**config.mk**
```make
export PLATFORM = asap7
export DESIGN_NAME = mc_main_ctrl_flat
export DESIGN_NICKNAME = d
export VERILOG_FILES = /design/src/rtl/mc_main_ctrl_if.sv /design/src/rtl/mc_main_ctrl.sv /design/src/flat_wrapper.sv
export SDC_FILE = /design/constraint.sdc
export NUM_CORES = 1
export LEC_CHECK = 0
export BUFFER_PORTS_ARGS = -buffer_cell BUFx2_ASAP7_75t_R
export CAP_MARGIN = 15
export CORE_ASPECT_RATIO = 0.7
export CORE_MARGIN = 1.2
export CORE_UTILIZATION = 41
export CORNER = WC
export CTS_CLUSTER_DIAMETER = 8
export DETAILED_ROUTE_END_ITERATION = 7
export GPL_TIMING_DRIVEN = 0
export HOLD_SLACK_MARGIN = 8.0
export PLACE_DENSITY_LB_ADDON = 0.1
export SLEW_MARGIN = 20
export SYNTH_ARGS = -nofsm -noshare
export SYNTH_HDL_FRONTEND = slang
export SYNTH_SLANG_ARGS = --single-unit
```
**constraint.sdc**
```tcl
# times in ps, capacitances in fF
create_clock -name clk -period 330 [get_ports clk]
set_input_delay 33 -clock clk [delete_from_list [all_inputs] [get_ports clk]]
set_output_delay 33 -clock clk [all_outputs]
set_load 2 [all_outputs]
```
**src/rtl/mc_main_ctrl_if.sv**
```systemverilog
// Controller <-> IR/ALU/datapath bundle: IR fields and ALU flags in, ALU op, enables and debug state out.
interface mc_main_ctrl_if #(
    parameter int ALUCTR_W = 4,
    parameter int STATE_W  = 4
);
    logic [5:0]          opcode;
    logic [5:0]          funct;
    logic [4:0]          rt;
    logic                ifzero;
    logic                ifgtz;
    logic                ifeqz;
    logic [ALUCTR_W-1:0] aluctr;
    logic                alusrc_b;
    logic [1:0]          extop;
    logic [1:0]          regdst;
    logic [1:0]          memtoreg;
    logic [1:0]          pcsrc;
    logic                pcwrite;
    logic                irwrite;
    logic                regwrite;
    logic                memwrite;
    logic                instr_done;
    logic [STATE_W-1:0]  state;

    modport master (
        input  opcode, funct, rt, ifzero, ifgtz, ifeqz,
        output aluctr, alusrc_b, extop, regdst, memtoreg, pcsrc,
               pcwrite, irwrite, regwrite, memwrite, instr_done, state
    );

    modport slave (
        output opcode, funct, rt, ifzero, ifgtz, ifeqz,
        input  aluctr, alusrc_b, extop, regdst, memtoreg, pcsrc,
               pcwrite, irwrite, regwrite, memwrite, instr_done, state
    );
endinterface

```
**src/rtl/mc_main_ctrl.sv**
```systemverilog
// Multi-cycle FETCH/DECODE/EXEC/MEM/WB controller driving ALU op and datapath enables.
// Latency 2-5 cycles per instruction; outputs combinational from state + IR fields; no backpressure.
// Define REGIMM_BRANCH_EN to decode REGIMM bgez/bltz as branches.
module mc_main_ctrl #(
    parameter int ALUCTR_W = 4,
    parameter int STATE_W  = 4
) (
    input  logic           clk,
    input  logic           reset,
    mc_main_ctrl_if.master bus
);
    typedef enum logic [STATE_W-1:0] {
        FETCH  = 4'd0,  DECODE = 4'd1,  EXE_R  = 4'd2,  EXE_I  = 4'd3,
        MEM_AD = 4'd4,  MEM_RD = 4'd5,  MEM_WR = 4'd6,  WB_ALU = 4'd7,
        WB_MEM = 4'd8,  BRANCH = 4'd9,  JUMP   = 4'd10
    } state_t;

    localparam logic [ALUCTR_W-1:0] ALU_ADDU = ALUCTR_W'(0);
    localparam logic [ALUCTR_W-1:0] ALU_SUBU = ALUCTR_W'(1);
    localparam logic [ALUCTR_W-1:0] ALU_ORI  = ALUCTR_W'(2);
    localparam logic [ALUCTR_W-1:0] ALU_SRLV = ALUCTR_W'(3);

    localparam logic [5:0] OP_R    = 6'b000000, OP_ORI = 6'b001101, OP_LUI  = 6'b001111;
    localparam logic [5:0] OP_LW   = 6'b100011, OP_SW  = 6'b101011, OP_BEQ  = 6'b000100;
    localparam logic [5:0] OP_BNE  = 6'b000101, OP_BGTZ = 6'b000111, OP_BLEZ = 6'b000110;
    localparam logic [5:0] OP_J    = 6'b000010, OP_JAL = 6'b000011;
    localparam logic [5:0] F_ADDU  = 6'b100001, F_SUBU = 6'b100011, F_SRLV = 6'b000110;
    localparam logic [5:0] F_JR    = 6'b001000;

    state_t state_q, state_d;

    logic [ALUCTR_W-1:0] aluctr;
    logic                alusrc_b, pcwrite, irwrite, regwrite, memwrite, instr_done;
    logic [1:0]          extop, regdst, memtoreg, pcsrc;
    logic                is_r_alu, is_jr, is_jump, is_branch, regimm_br, taken;

`ifdef REGIMM_BRANCH_EN
    localparam logic [5:0] OP_REGIMM = 6'b000001;
    localparam logic [4:0] RT_BGEZ   = 5'b00001, RT_BLTZ = 5'b00000;
    assign regimm_br = (bus.opcode == OP_REGIMM) && (bus.rt == RT_BGEZ || bus.rt == RT_BLTZ);
`else
    logic unused_regimm;
    assign regimm_br     = 1'b0;
    assign unused_regimm = ^{bus.rt, bus.ifeqz};
`endif

    assign is_r_alu  = (bus.opcode == OP_R) &&
                       (bus.funct == F_ADDU || bus.funct == F_SUBU || bus.funct == F_SRLV);
    assign is_jr     = (bus.opcode == OP_R) && (bus.funct == F_JR);
    assign is_jump   = is_jr || bus.opcode == OP_J || bus.opcode == OP_JAL;
    assign is_branch = bus.opcode == OP_BEQ || bus.opcode == OP_BNE ||
                       bus.opcode == OP_BGTZ || bus.opcode == OP_BLEZ || regimm_br;

    // Only meaningful in BRANCH; every other state ignores the flags.
    always_comb begin
        taken = 1'b0;
        case (bus.opcode)
            OP_BEQ:    taken = bus.ifzero;
            OP_BNE:    taken = !bus.ifzero;
            OP_BGTZ:   taken = bus.ifgtz;
            OP_BLEZ:   taken = !bus.ifgtz;
`ifdef REGIMM_BRANCH_EN
            OP_REGIMM: taken = (bus.rt == RT_BGEZ) ? (bus.ifgtz | bus.ifeqz) : !(bus.ifgtz | bus.ifeqz);
`endif
            default:   taken = 1'b0;
        endcase
    end

    always_ff @(posedge clk) begin
        if (reset) state_q <= FETCH;
        else       state_q <= state_d;
    end

    always_comb begin
        state_d    = state_q;
        aluctr     = ALU_ADDU;
        alusrc_b   = 1'b0;
        extop      = 2'd0;
        regdst     = 2'd0;
        memtoreg   = 2'd0;
        pcsrc      = 2'd0;
        pcwrite    = 1'b0;
        irwrite    = 1'b0;
        regwrite   = 1'b0;
        memwrite   = 1'b0;
        instr_done = 1'b0;
        case (state_q)
            FETCH: begin
                irwrite = 1'b1;
                pcwrite = 1'b1;
                state_d = DECODE;
            end
            DECODE: begin
                if (is_r_alu)                                        state_d = EXE_R;
                else if (is_jump)                                    state_d = JUMP;
                else if (bus.opcode == OP_ORI || bus.opcode == OP_LUI) state_d = EXE_I;
                else if (bus.opcode == OP_LW || bus.opcode == OP_SW)   state_d = MEM_AD;
                else if (is_branch)                                  state_d = BRANCH;
                else begin
                    instr_done = 1'b1;
                    state_d    = FETCH;
                end
            end
            EXE_R: begin
                aluctr  = (bus.funct == F_SUBU) ? ALU_SUBU :
                          (bus.funct == F_SRLV) ? ALU_SRLV : ALU_ADDU;
                state_d = WB_ALU;
            end
            EXE_I: begin
                aluctr   = ALU_ORI;
                alusrc_b = 1'b1;
                extop    = (bus.opcode == OP_LUI) ? 2'd2 : 2'd0;
                state_d  = WB_ALU;
            end
            WB_ALU: begin
                regwrite   = 1'b1;
                regdst     = (bus.opcode == OP_R) ? 2'd1 : 2'd0;
                instr_done = 1'b1;
                state_d    = FETCH;
            end
            MEM_AD: begin
                alusrc_b = 1'b1;
                extop    = 2'd1;
                state_d  = (bus.opcode == OP_SW) ? MEM_WR : MEM_RD;
            end
            MEM_RD: state_d = WB_MEM;
            MEM_WR: begin
                memwrite   = 1'b1;
                instr_done = 1'b1;
                state_d    = FETCH;
            end
            WB_MEM: begin
                regwrite   = 1'b1;
                memtoreg   = 2'd1;
                instr_done = 1'b1;
                state_d    = FETCH;
            end
            BRANCH: begin
                aluctr     = ALU_SUBU;
                pcsrc      = 2'd1;
                pcwrite    = taken;
                instr_done = 1'b1;
                state_d    = FETCH;
            end
            JUMP: begin
                pcwrite    = 1'b1;
                instr_done = 1'b1;
                state_d    = FETCH;
                if (bus.opcode == OP_R) begin
                    pcsrc = 2'd3;
                end else begin
                    pcsrc = 2'd2;
                    if (bus.opcode == OP_JAL) begin
                        regwrite = 1'b1;
                        regdst   = 2'd2;
                        memtoreg = 2'd2;
                    end
                end
            end
            default: state_d = FETCH;
        endcase
        // Gate everything while reset is high so no partial write escapes mid-instruction.
        if (reset) begin
            aluctr     = ALU_ADDU;
            alusrc_b   = 1'b0;
            extop      = 2'd0;
            regdst     = 2'd0;
            memtoreg   = 2'd0;
            pcsrc      = 2'd0;
            pcwrite    = 1'b0;
            irwrite    = 1'b0;
            regwrite   = 1'b0;
            memwrite   = 1'b0;
            instr_done = 1'b0;
        end
    end

    assign bus.aluctr     = aluctr;
    assign bus.alusrc_b   = alusrc_b;
    assign bus.extop      = extop;
    assign bus.regdst     = regdst;
    assign bus.memtoreg   = memtoreg;
    assign bus.pcsrc      = pcsrc;
    assign bus.pcwrite    = pcwrite;
    assign bus.irwrite    = irwrite;
    assign bus.regwrite   = regwrite;
    assign bus.memwrite   = memwrite;
    assign bus.instr_done = instr_done;
    assign bus.state      = reset ? FETCH : state_q;
endmodule
```
**src/flat_wrapper.sv**
```systemverilog
// flat-port wrapper written by rule: the top's interface ports become plain ports
module mc_main_ctrl_flat 
#(
    parameter int ALUCTR_W = 4,
    parameter int STATE_W  = 4
)
  (clk, reset, bus_opcode, bus_funct, bus_rt, bus_ifzero, bus_ifgtz, bus_ifeqz, bus_aluctr, bus_alusrc_b, bus_extop, bus_regdst, bus_memtoreg, bus_pcsrc, bus_pcwrite, bus_irwrite, bus_regwrite, bus_memwrite, bus_instr_done, bus_state);
  mc_main_ctrl_if #(.ALUCTR_W(ALUCTR_W), .STATE_W(STATE_W)) bus_i ();
  input  logic clk;
  input  logic reset;
  input wire logic [$bits(bus_i.opcode)-1:0] bus_opcode;
  input wire logic [$bits(bus_i.funct)-1:0] bus_funct;
  input wire logic [$bits(bus_i.rt)-1:0] bus_rt;
  input wire logic [$bits(bus_i.ifzero)-1:0] bus_ifzero;
  input wire logic [$bits(bus_i.ifgtz)-1:0] bus_ifgtz;
  input wire logic [$bits(bus_i.ifeqz)-1:0] bus_ifeqz;
  output wire logic [$bits(bus_i.aluctr)-1:0] bus_aluctr;
  output wire logic [$bits(bus_i.alusrc_b)-1:0] bus_alusrc_b;
  output wire logic [$bits(bus_i.extop)-1:0] bus_extop;
  output wire logic [$bits(bus_i.regdst)-1:0] bus_regdst;
  output wire logic [$bits(bus_i.memtoreg)-1:0] bus_memtoreg;
  output wire logic [$bits(bus_i.pcsrc)-1:0] bus_pcsrc;
  output wire logic [$bits(bus_i.pcwrite)-1:0] bus_pcwrite;
  output wire logic [$bits(bus_i.irwrite)-1:0] bus_irwrite;
  output wire logic [$bits(bus_i.regwrite)-1:0] bus_regwrite;
  output wire logic [$bits(bus_i.memwrite)-1:0] bus_memwrite;
  output wire logic [$bits(bus_i.instr_done)-1:0] bus_instr_done;
  output wire logic [$bits(bus_i.state)-1:0] bus_state;
  assign bus_i.opcode = bus_opcode;
  assign bus_i.funct = bus_funct;
  assign bus_i.rt = bus_rt;
  assign bus_i.ifzero = bus_ifzero;
  assign bus_i.ifgtz = bus_ifgtz;
  assign bus_i.ifeqz = bus_ifeqz;
  assign bus_aluctr = bus_i.aluctr;
  assign bus_alusrc_b = bus_i.alusrc_b;
  assign bus_extop = bus_i.extop;
  assign bus_regdst = bus_i.regdst;
  assign bus_memtoreg = bus_i.memtoreg;
  assign bus_pcsrc = bus_i.pcsrc;
  assign bus_pcwrite = bus_i.pcwrite;
  assign bus_irwrite = bus_i.irwrite;
  assign bus_regwrite = bus_i.regwrite;
  assign bus_memwrite = bus_i.memwrite;
  assign bus_instr_done = bus_i.instr_done;
  assign bus_state = bus_i.state;
  mc_main_ctrl #(.ALUCTR_W(ALUCTR_W), .STATE_W(STATE_W)) u_core (.clk(clk), .reset(reset), .bus(bus_i));
endmodule
```
==> results of run 1 <==
## per-stage QoR
| step | utilization, % | setup slack, ps | hold WS (ps) | instances |
|---|---|---|---|---|
| floorplan | - | -14.6 | 87.2 | 98 |
| global placement | 59.7 | -36.5 | 111 | 159 |
| detailed placement | 59.7 | -36.0 | 110 | 159 |
| CTS | 73.8 | -76.3 | 54.0 | 178 |
| global route | 79.4 | -87.1 | 54.8 | 183 |
| finish | 79.4 | -75.0 | 56.7 | 183 |
## layout make-up
type	instances	area (um^2)
Inverter	14	0.744
Sequential cell	4	1.17
Multi-Input combinational cell	67	7.32
Tap cell	28	0.816
Clock buffer	3	0.219
Timing Repair Buffer	55	5.80
Tie cell	2	0.0875
Buffer	10	1.18
Fill cell	96	4.51
## power breakdown
group | internal, mW | switching, mW
clock network | 0.00710 | 0.00424
registers | 0.0120 | 0.000274
logic | 0.0146 | 0.0107
total | 0.0337 | 0.0153
## kinds of logic (layout without fill, tap and decap cells)
kind of cell           Yosys count  after routing  synth area share [%]
AO/OA/AOI/OAI                   17             17                  18.9
XOR/XNOR                         1              1                  1.65
buffers and inverters           25             82                  18.6
flip-flops                       4              4                  12.0
other                            1              2                 0.449
AND/OR/NAND/NOR                 49             49                  48.5
## what timing repair did
item | 4_1_cts | 5_1_grt
pin swaps | 13 | 15
endpoints found under the setup margin | 17 | 18
setup buffers | 17 | 7
resized for setup | 47 | 26
## critical path, cell delays in order (launching register included)
cell and delay (ps):
DFFHQNx1 83, BUFx6f 38, OR4x1 61, OR5x2 81, OAI22x1 25, BUFx3 33
## layer usage
| metal | up-vias | GRT usage, % |
|---|---|---|
| M1 | 453 | - |
| M2 | 561 | 14.0 |
| M3 | 102 | 12.1 |
| M4 | 18 | 3.47 |
| M5 | 0 | 2.53 |
| M6 | 0 | 0 |
| M7 | - | 0 |
## worst max-delay path by stage
| stage | from | endpoint | slack (ps) | cells past startpoint |
|---|---|---|---|---|
| floorplan | u_core.state_q[3]$_SDFF_PP0_ | bus_regwrite | -15 | 6 |
| global placement | u_core.state_q[1]$_SDFF_PP0_ | bus_instr_done | -37 | 6 |
| detailed placement | u_core.state_q[0]$_SDFF_PP0_ | bus_instr_done | -36 | 5 |
| CTS | u_core.state_q[1]$_SDFF_PP0_ | bus_instr_done | -76 | 6 |
| global route | u_core.state_q[0]$_SDFF_PP0_ | bus_instr_done | -87 | 5 |
| finish | u_core.state_q[0]$_SDFF_PP0_ | bus_instr_done | -75 | 5 |
## cell usage in the layout, fill, tap and decap left out, types with 2 or more instances in the layout
master | synthesis | final
AND4x2 | 3 | 4
NOR2x2 | 1 | 2
NOR2x1 | 10 | 9
BUFx6f | 2 | 22
AO32x1 | 2 | 2
AND4x1 | 5 | 4
BUFx2 | 5 | 28
AND2x4 | 0 | 3
OR3x1 | 3 | 3
BUFx3 | 3 | 15
AND3x1 | 9 | 8
OA211x2 | 2 | 2
TIELOx1 | 1 | 2
BUFx12f | 1 | 2
OA21x2 | 2 | 2
OR5x2 | 2 | 2
INVx1 | 13 | 10
OR2x2 | 2 | 2
DFFHQNx1 | 4 | 4
OR4x1 | 2 | 2
AO21x1 | 9 | 9
AND2x2 | 6 | 3
INVx4 | 0 | 2
AND5x1 | 3 | 2
==> metrics.md, run 1 <==
| Metric | Value |
|---|---|
| Result of the run | complete, but fails checks |
| Violations in the final reports | negative setup slack |
| Vias | ~1100 |
| Area of the mapped netlist | 9.74 um^2 |
| Setup crit start kind | register |
| Number of pins exceeding their max-slew limit in the final report | 0 |
| Most frequently used flop master after synthesis | DFFHQNx1 |
| Share of cells above drive strength 1 | a little over three fifths |
| Count of different cell masters after synthesis | 28 |
| Maximum count of clock buffers along a single path | 2 |
| Antenna viol nets, final | 0 |
| Highest routing layer actually used | M5 |
| Number of remaining DRC errors | 0 |
| Die X | between 8 and 9 um |
| Count of H-tree levels built during CTS | 1 |
| Die outline height | 6.48 um |
| Most common cell in the synthesized netlist | INVx1 |
| Number of CTS-inserted buffers | 3 |
| Routability congestion estimate | 0.467 |
| Cell area reported after detailed placement | 13.0 um^2 |
| Final HPWL from detailed placement | 204 um |
| Site row count | 14 |
| CP endpoint kind | output port |
| Routed vias/inst | 6.20 |
| Largest net degree at the start of global routing | 11 |
| Detailed-routing wirelength on M2 | 102 um |
| Final number of setup-violating endpoints | 16 |
| Setup TNS Final | -714 ps |
| Number of flip-flops under the largest register name | 4 |
| Count of TritonRoute iterations in the first routing pass | 3 |
| Worst Hold Endpoint | u_core.state_q[3]$_SDFF_PP0_ |
| Routed wire length on M3 | 126 um |
| Power density normalized to cell area | 2840 mW/mm^2 |
| Vias in the first global route | 1060 |
| Logic depth of the worst register-to-register path | 9 |
| Instance count of the mapped netlist | 97 |
| Total count of hold-check failures in the final report | 0 |
| Synth top area cells | DFFHQNx1 12%, NOR2x1 9.0%, AND3x1 8.1%, AO21x1 8.1%, INVx1 5.8% |
| Clk slew on worst S/H paths | 14 ps |
| Count of hold-fix buffers inserted at cts | 0 |
| Worst-Skew Late Latency | 50 ps |
| Post-DR wirelength/cell | 1.60 um |
| Leakage power | 343 nW |
| Reg with most FFs | u_core.state_q |
| Total power consumption of the routed design | a little under 0.05 mW |
| Start of the worst register-to-register path | u_core.state_q[0]$_SDFF_PP0_ |
| Number of antenna repair diodes | 0 |
| Number of stages on the worst hold path | 4 |
| Time the worst path needs with I/O delays and setup | 405 ps |
| Clk root buf | BUFx2 |
| Max Fanout on Critical Path | 5 |
| Peak clock frequency supported by timing | between 2000 and 2500 MHz |
| Least-Margin Pin Slew | 63.9 ps |
| Register bit total from synthesis | 4 |
| Post-route setup slack | -75.0 ps |
| Routed length on M4 | 47 um |
| Clk_skew | around 1.8 ps |
| Mean Syn Cell Area | between 0.1 and 0.15 um^2 |
| Area enclosed by the die boundary | 53.3 um^2 |
| VDD IR-drop max | ~2600 uV |
| Register-to-Register Setup Slack | -47 ps |
| Max capacitance violation total | 0 |
| Data required time of the critical path | 297 ps |
| Global-route wire length before repair | 455 um |
| Post-synthesis to final-layout area growth | 78.0% |
| GR Overflow Total | 0 |
| Launch instance of the worst min-delay path | reset |
| I/O pin count | 44 |
| CTS tree | built |
| Final std cell area, no fill | 17.3 um^2 |
| Aggregate routed wire length | 293 um |
| Clock Sinks | 4 |
| Fraction of registers with async set/reset | 0% |
| Largest registers | u_core.state_q x4 |
| Area share of the leading cell type in the synthesized netlist | 12.0% |
| Data arrival time of the critical path | 372 ps |
| Number of DRC markers after the initial detailed-route iteration | 18 |
| Starting Density | around 45% |
| Post-synthesis sequential area ratio | about an eighth |
| Warnings, synthesis | 1 |
| GRT Util Overall | 6.54% |
| Port buffer count | 33 |
| Setup repair after global routing missed its margin | yes |
| Critical path class | register to output port |
| List of most frequent post-synthesis cells | 13 x INVx1, 10 x NOR2x1, 9 x AND3x1, 9 x AO21x1, 6 x AND2x2 |
| Reg2Reg Capture Point | u_core.state_q[1]$_SDFF_PP0_ |
| Most area-hungry cell type in the Yosys netlist | DFFHQNx1 |
| Headroom to the max-slew limit | between 80% and 90% |
| Worst hold-check path type | primary input to register |
| Net count of the finished layout | 179 |
| Floorplan core area | 21.8 um^2 |
| Fin crit share | 123% |
No activity file was read; power rests on OpenSTA's default activity.
==> run 2, diff against run 1 <==
--- a/config.mk
+++ b/config.mk
@@ -7,16 +7,15 @@
 export LEC_CHECK = 0
 export BUFFER_PORTS_ARGS = -buffer_cell BUFx2_ASAP7_75t_R
 export CAP_MARGIN = 15
-export CORE_ASPECT_RATIO = 0.7
 export CORE_MARGIN = 1.2
-export CORE_UTILIZATION = 41
+export CORE_UTILIZATION = 45
 export CORNER = WC
 export CTS_CLUSTER_DIAMETER = 8
 export DETAILED_ROUTE_END_ITERATION = 7
 export GPL_TIMING_DRIVEN = 0
 export HOLD_SLACK_MARGIN = 8.0
 export PLACE_DENSITY_LB_ADDON = 0.1
-export SLEW_MARGIN = 20
+export SLEW_MARGIN = 10
 export SYNTH_ARGS = -nofsm -noshare
 export SYNTH_HDL_FRONTEND = slang
 export SYNTH_SLANG_ARGS = --single-unit
==> constraint.sdc (replaced) <==
# times in ps, capacitances in fF
create_clock -name clk -period 450 [get_ports clk]
set_input_delay 45 -clock clk [delete_from_list [all_inputs] [get_ports clk]]
set_output_delay 45 -clock clk [all_outputs]
set_load 2 [all_outputs]
==> metrics.md, run 2 (synthesized netlist as in run 1, its figures left out) <==
| Metric | Value |
|---|---|
| Site row count | 16 (+2) |
| Worst-Skew Late Latency | 50 ps (about the same) |
| Cell-internal power | 0.0203 mW (-40%) |
| Time the worst path needs with I/O delays and setup | approximately 440 ps |
| Peak clock frequency supported by timing | 2280 MHz |
| Post-route setup slack | 11.9 ps (+86.8 ps) |
| Number of antenna repair diodes | 0 (unchanged) |
| CTS tree | built |
| Fin crit share | 97.4% |
| Clock Sinks | 4 (unchanged) |
| Combinational group share of total power | 42.7% (-9.4 points) |
| Routability congestion estimate | 0.461 (-1.3%) |
| Vias in the first global route | 939 (-11%) |
| Fill cell count | 129 (+34%) |
| Vias | 1007 (-11%) |
| Setup repair after global routing missed its margin | no |
| Count of TritonRoute iterations in the first routing pass | 2 (-1) |
| Proportion of power drawn by flip-flops and latches | 29.8% (+4.9 points) |
| Switch share | 32.1% (+1.1 points) |
| Net count of the finished layout | 160 (-11%) |
| Max capacitance violation total | 0 (unchanged) |
| Most frequent cells in the layout | 43 x BUFx2, 13 x INVx1, 10 x NOR2x1 |
| Largest net degree at the start of global routing | 11 (unchanged) |
| I/O pin count | 44 (unchanged) |
| Clk slew on worst S/H paths | 14 ps (about the same) |
| Post-DR wirelength/cell | 1.51 um (-5.6%) |
| Number of flip-flops under the largest register name | 4 (unchanged) |
| Starting Density | 49.1% (+4.5 points) |
| Maximum count of clock buffers along a single path | 2 (unchanged) |
| Max Fanout on Critical Path | 10 (+5) |
| Leakage power | 210 nW (-39%) |
| Data required time of the critical path | 405 ps (+108 ps) |
| Count of buffering cells on the critical path with inverters included | 2 (unchanged) |
| Detailed-routing wirelength on M2 | 94 um (-7.8%) |
| Delay of the slowest cell on the worst path | 89 ps (+6 ps) |
| Power density normalized to cell area | 2230 mW/mm^2 (-21%) |
| Least-Margin Pin Slew | 70.6 ps (+6.61 ps) |
| GR Overflow Total | 0 (unchanged) |
| Top cell family by delay on the critical path | simple AND/OR/NAND/NOR gates |
| Setup TNS Final | 0 ps (+714 ps) |
| Data arrival time of the critical path | 393 ps (+21 ps) |
| VDD IR-drop max | 1380 uV (-46%) |
| CP endpoint kind | output port |
| Post-Place Setup Slack | 59.4 ps (+95.4 ps) |
| Count of H-tree levels built during CTS | 1 (unchanged) |
| Most common cell after layout, fill and taps aside | BUFx2 |
| Number of remaining DRC errors | 0 (unchanged) |
| Number of CTS-inserted buffers | 3 (unchanged) |
| Number of pins exceeding their max-slew limit in the final report | 0 (unchanged) |
| Headroom to the max-slew limit | 78.0% (-2.1 points) |
| Final worst hold slack | 69.4 ps (+12.7 ps) |
| Number of DRC markers after the initial detailed-route iteration | 13 (-5) |
| Global-route wire length before repair | 396 um (-13%) |
| Clk root buf | BUFx2 |
| Clk_skew | 2.38 ps (+0.555 ps) |
| Reg with most FFs | u_core.state_q |
| Final number of setup-violating endpoints | 0 (-16) |
| Result of the run | completed |
| Routed vias/inst | 5.99 (-3.3%) |
| Slowest cell on the critical path | OR5x2 |
| Die X | 7.05 um (-14%) |
| Area enclosed by the die boundary | 49.7 um^2 (-6.6%) |
| Routed length on M4 | 35 um (-26%) |
| Setup crit start kind | register |
| Number of standard cells in the final layout excluding fillers | 168 (-8.2%) |
| Die outline height | 7.05 um (+8.9%) |
| Final HPWL from detailed placement | 211 um (+3.3%) |
| Critical Path, Cell by Cell | BUFx3 > OR4x1 > OR5x2 > OAI22x1 > BUFx2 |
| DP Cell Count | 163 (+2.5%) |
| Port buffer count | 33 (unchanged) |
| Largest registers | u_core.state_q x4 |
| Critical path class | register to output port |
| Antenna viol nets, final | 0 (unchanged) |
| Net load switching power | 0.00970 mW (-36%) |
| GRT Util Overall | 6.19% (-0.35 points) |
| Routed wire length on M3 | 106 um (-16%) |
| Share of cells above drive strength 1 | 52.2% (-11 points) |
| Total count of hold-check failures in the final report | 0 (unchanged) |
| Clock network fraction of design power | 27.5% (+4.5 points) |
| Post-synthesis to final-layout area growth | 39.1% |
| Floorplan core area | 19.8 um^2 (-9.2%) |
| Aggregate routed wire length | 254 um (-13%) |
| Worst hold-check path type | primary input to register |
## run 2: changes by cell type in the layout (fill, tap and decap cells not counted), moves of 2 or more
cell,delta
AND2x4,-3
BUFx2,+15
BUFx6f,-19
BUFx3,-13
INVx4,-2
INVx1,+3
AND2x2,+3
## run 2: final timing paths
| path | from | endpoint | slack [ps] | cells after the start |
|---|---|---|---|---|
| max | u_core.state_q[0]$_SDFF_PP0_ | bus_instr_done | 12 | 5 |
| min reg2reg | u_core.state_q[1]$_SDFF_PP0_ | u_core.state_q[3]$_SDFF_PP0_ | 141 | 3 |
| min | reset | u_core.state_q[3]$_SDFF_PP0_ | 69 | 4 |
| max reg2reg | u_core.state_q[1]$_SDFF_PP0_ | u_core.state_q[1]$_SDFF_PP0_ | 84 | 8 |
## run 2: per-stage QoR
stage | utilization [%] | cell area [um^2] | total power, mW
after detailed placement | 66.2 | 13.1 | 0.0220
final | 68.3 | 13.5 | 0.0303
after global routing | 68.3 | 13.5 | 0.0316
after CTS | 67.3 | 13.3 | 0.0303
after global placement | 66.2 | 13.1 | 0.0218
after floorplan | - | 9.78 | 0.0179
## run 2: cell type report
class	instances	area, um^2	area share [%]
inverter	14	0.627	4.63
multi-input combinational	67	6.72	49.6
timing repair buffer	35	2.55	18.8
tap	32	0.933	6.89
clock buffer	3	0.219	1.61
buffer	11	1.24	9.15
sequential	4	1.17	8.61
tie	2	0.0875	0.646
## run 2: power by group through the flow
stage                     Sequential, mW  Combinational (mW)  Clock, mW
after floorplan                  0.00917             0.00872          0
after global placement           0.00919              0.0126          0
after detailed placement         0.00919              0.0128          0
after CTS                        0.00901              0.0128    0.00846
after global routing             0.00903              0.0136    0.00905
final                            0.00901              0.0129    0.00832
## run 2: tightest hold or removal path: cells and delay by family
family,cells,cell delay (ps)
AND/OR/NAND/NOR,2,61
buffers and inverters,2,31
## run 2: what timing repair did
action,in CTS,in global routing
hold buffers,0,0
resized for setup,0,1
setup buffers,0,2
endpoints found under the setup margin,0,1
## run 2: routing by layer
layer  global-route usage (%)  part of all wire (%)  vias to the layer above
M1                          -                     -                      415
M2                       12.2                    37                      499
M3                       11.0                    42                       78
M4                       4.17                    14                       15
M5                       3.25                   7.1                        0
M6                          0                     0                        0
M7                          0                     0                        -
==> run 3, diff against run 2 <==
--- a/config.mk
+++ b/config.mk
@@ -15,6 +15,7 @@
 export GPL_TIMING_DRIVEN = 0
 export HOLD_SLACK_MARGIN = 8.0
 export PLACE_DENSITY_LB_ADDON = 0.1
+export RECOVER_POWER = 100
 export SLEW_MARGIN = 10
 export SYNTH_ARGS = -nofsm -noshare
 export SYNTH_HDL_FRONTEND = slang
==> metrics.md, run 3 (synthesized netlist as in run 1, its figures left out) <==
| Metric | Value |
|---|---|
| Result of the run | completed |
| Largest net degree at the start of global routing | 11 (unchanged) |
| Final worst hold slack | 69.6 ps (+0.228 ps) |
| Number of CTS-inserted buffers | 3 (unchanged) |
| Largest registers | u_core.state_q x4 |
| CTS tree | built |
| Clock Sinks | 4 (unchanged) |
| Reg with most FFs | u_core.state_q |
| Launch instance of the worst min-delay path | reset |
| Total power consumption of the routed design | 0.0302 mW (about the same) |
| Least-Margin Pin Slew | 70.6 ps (unchanged) |
| Headroom to the max-slew limit | 78.0% (unchanged) |
| Post-Place Setup Slack | 59.4 ps (unchanged) |
| Share of cells above drive strength 1 | 52.2% (unchanged) |
| Vias | 997 (-0.99%) |
| Clk_skew | 2.38 ps (unchanged) |
| Net count of the finished layout | 160 (unchanged) |
| Number of remaining DRC errors | 0 (unchanged) |
| Register-to-Register Setup Slack | 84 ps (about the same) |
| GR Overflow Total | 0 (unchanged) |
| Power density normalized to cell area | 2240 mW/mm^2 (+0.48%) |
| Global routing usage on M2 | 12.2% (unchanged) |
| Starting Density | 49.1% (unchanged) |
| Data arrival time of the critical path | 391 ps (-2 ps) |
| Die X | 7.05 um (unchanged) |
| Final number of setup-violating endpoints | 0 (unchanged) |
| Max capacitance violation total | 0 (unchanged) |
| Delay of the slowest cell on the worst path | 89 ps (about the same) |
| Final HPWL from detailed placement | 211 um (unchanged) |
| Count of TritonRoute iterations in the first routing pass | 2 (unchanged) |
| Setup crit start kind | register |
| Number of pins exceeding their max-slew limit in the final report | 0 (unchanged) |
| Floorplan core area | 19.8 um^2 (unchanged) |
| Critical Path, Cell by Cell | BUFx3 > OR4x1 > OR5x2 > OAI22x1 > BUFx2 |
| GRT Util Overall | 6.19% (unchanged) |
| Routability congestion estimate | 0.461 (unchanged) |
| Number of DRC markers after the initial detailed-route iteration | 11 (-2) |
| Die outline height | 7.05 um (unchanged) |
| Post-route setup slack | 13.7 ps (+1.85 ps) |
| Max Fanout on Critical Path | 10 (unchanged) |
| Layout Utilization | 67.9% (-0.37 points) |
| Routed vias/inst | 5.93 (-0.99%) |
| Most common cell after layout, fill and taps aside | BUFx2 |
| Start of the worst register-to-register path | u_core.state_q[1]$_SDFF_PP0_ |
| Peak clock frequency supported by timing | 2290 MHz (+0.42%) |
| Number of antenna repair diodes | 0 (unchanged) |
| Final std cell area, no fill | 13.5 um^2 (-0.54%) |
| Timing startpoint of the critical path | u_core.state_q[0]$_SDFF_PP0_ |
| Maximum count of clock buffers along a single path | 2 (unchanged) |
| Worst hold-check path type | primary input to register |
| Number of flip-flops under the largest register name | 4 (unchanged) |
| Aggregate routed wire length | 254 um (unchanged) |
| Detailed-routing wirelength on M2 | 93 um (-1.1%) |
| Number of standard cells in the final layout excluding fillers | 168 (unchanged) |
| Fin crit share | 97.0% (-0.41 points) |
| Leakage power | 205 nW (-2.1%) |
| Fill cell count | 131 (+1.6%) |
| Area enclosed by the die boundary | 49.7 um^2 (unchanged) |
| Count of H-tree levels built during CTS | 1 (unchanged) |
| Clk root buf | BUFx2 |
| CP endpoint kind | output port |
| Global-route wire length before repair | 396 um (unchanged) |
| DP Cell Count | 163 (unchanged) |
| Cell area reported after detailed placement | 13.1 um^2 (unchanged) |
| Critical path class | register to output port |
| Routed wire length on M3 | 106 um (unchanged) |
| Clk slew on worst S/H paths | 14 ps (about the same) |
| I/O pin count | 44 (unchanged) |
| Count of hold-fix buffers inserted at cts | 0 (unchanged) |
| Data required time of the critical path | 405 ps (about the same) |
| VDD IR-drop max | 1380 uV (about the same) |
| Antenna viol nets, final | 0 (unchanged) |
| Most frequent cells in the layout | 44 x BUFx2, 13 x INVx1, 10 x NOR2x1 |
| Setup repair after global routing missed its margin | no |
| Post-synthesis to final-layout area growth | 38.3% |
| Time the worst path needs with I/O delays and setup | 436 ps (-1.85 ps) |
| Slowest cell on the critical path | OR5x2 |
| Setup TNS Final | 0 ps (unchanged) |
| GR Layer Usage M3 | 11.0% (unchanged) |
| Port buffer count | 33 (unchanged) |
| Most Crowded Layer GR | M2 |
| Fraction of M4 tracks used by global routing | 4.17% (unchanged) |
| Post-DR wirelength/cell | 1.51 um (unchanged) |
| Worst-Skew Late Latency | 50 ps (about the same) |
| Site row count | 16 (unchanged) |
| Total count of hold-check failures in the final report | 0 (unchanged) |
| Routed length on M4 | 35 um (unchanged) |
| Vias in the first global route | 939 (unchanged) |
## run 3: cell count changes in the layout (fill, tap and decap cells not counted)
cell and delta:
BUFx2 +1, BUFx6f -1
## run 3: final cells by class
type	count	area, um^2	area share (%)
multi-input cells	67	6.72	49.9
repair buffers	35	2.55	18.9
flip-flops and latches	4	1.17	8.66
plain buffers	11	1.17	8.66
well taps	32	0.933	6.93
inverters	14	0.627	4.65
clock buffers	3	0.219	1.62
tie cells	2	0.0875	0.649
## run 3: where the power goes
group | leakage (nW) | internal (mW) | switching [mW]
registers | 10.6 | 0.00879 | 0.000213
clock network | 2.83 | 0.00521 | 0.00311
logic | 192 | 0.00634 | 0.00637
## run 3: final timing paths
path / endpoint / cells after the start
worst min register to register: u_core.state_q[3]$_SDFF_PP0_ / 3
worst max register to register: u_core.state_q[1]$_SDFF_PP0_ / 8
worst min-delay path: u_core.state_q[3]$_SDFF_PP0_ / 4
worst max-delay path: bus_instr_done / 5
## run 3: worst max-delay path, delay by kind of cell, from the launching register on
family                 cells  cell delay [ps]
AND/OR/NAND/NOR            2              149
buffers and inverters      2               85
AO/OA/AOI/OAI              1               25
flip-flops                 1               81
## run 3: metal layers
metal,vias up,share of wire (%)
M1,415,-
M4,15,14
M6,0,0
M5,0,7.1
M2,489,37
M3,78,42
M7,-,0
## run 3: timing repair
action	4_1_cts	5_1_grt
gates resized for setup	0	1
endpoints found under the setup margin	0	1
setup buffers	0	2
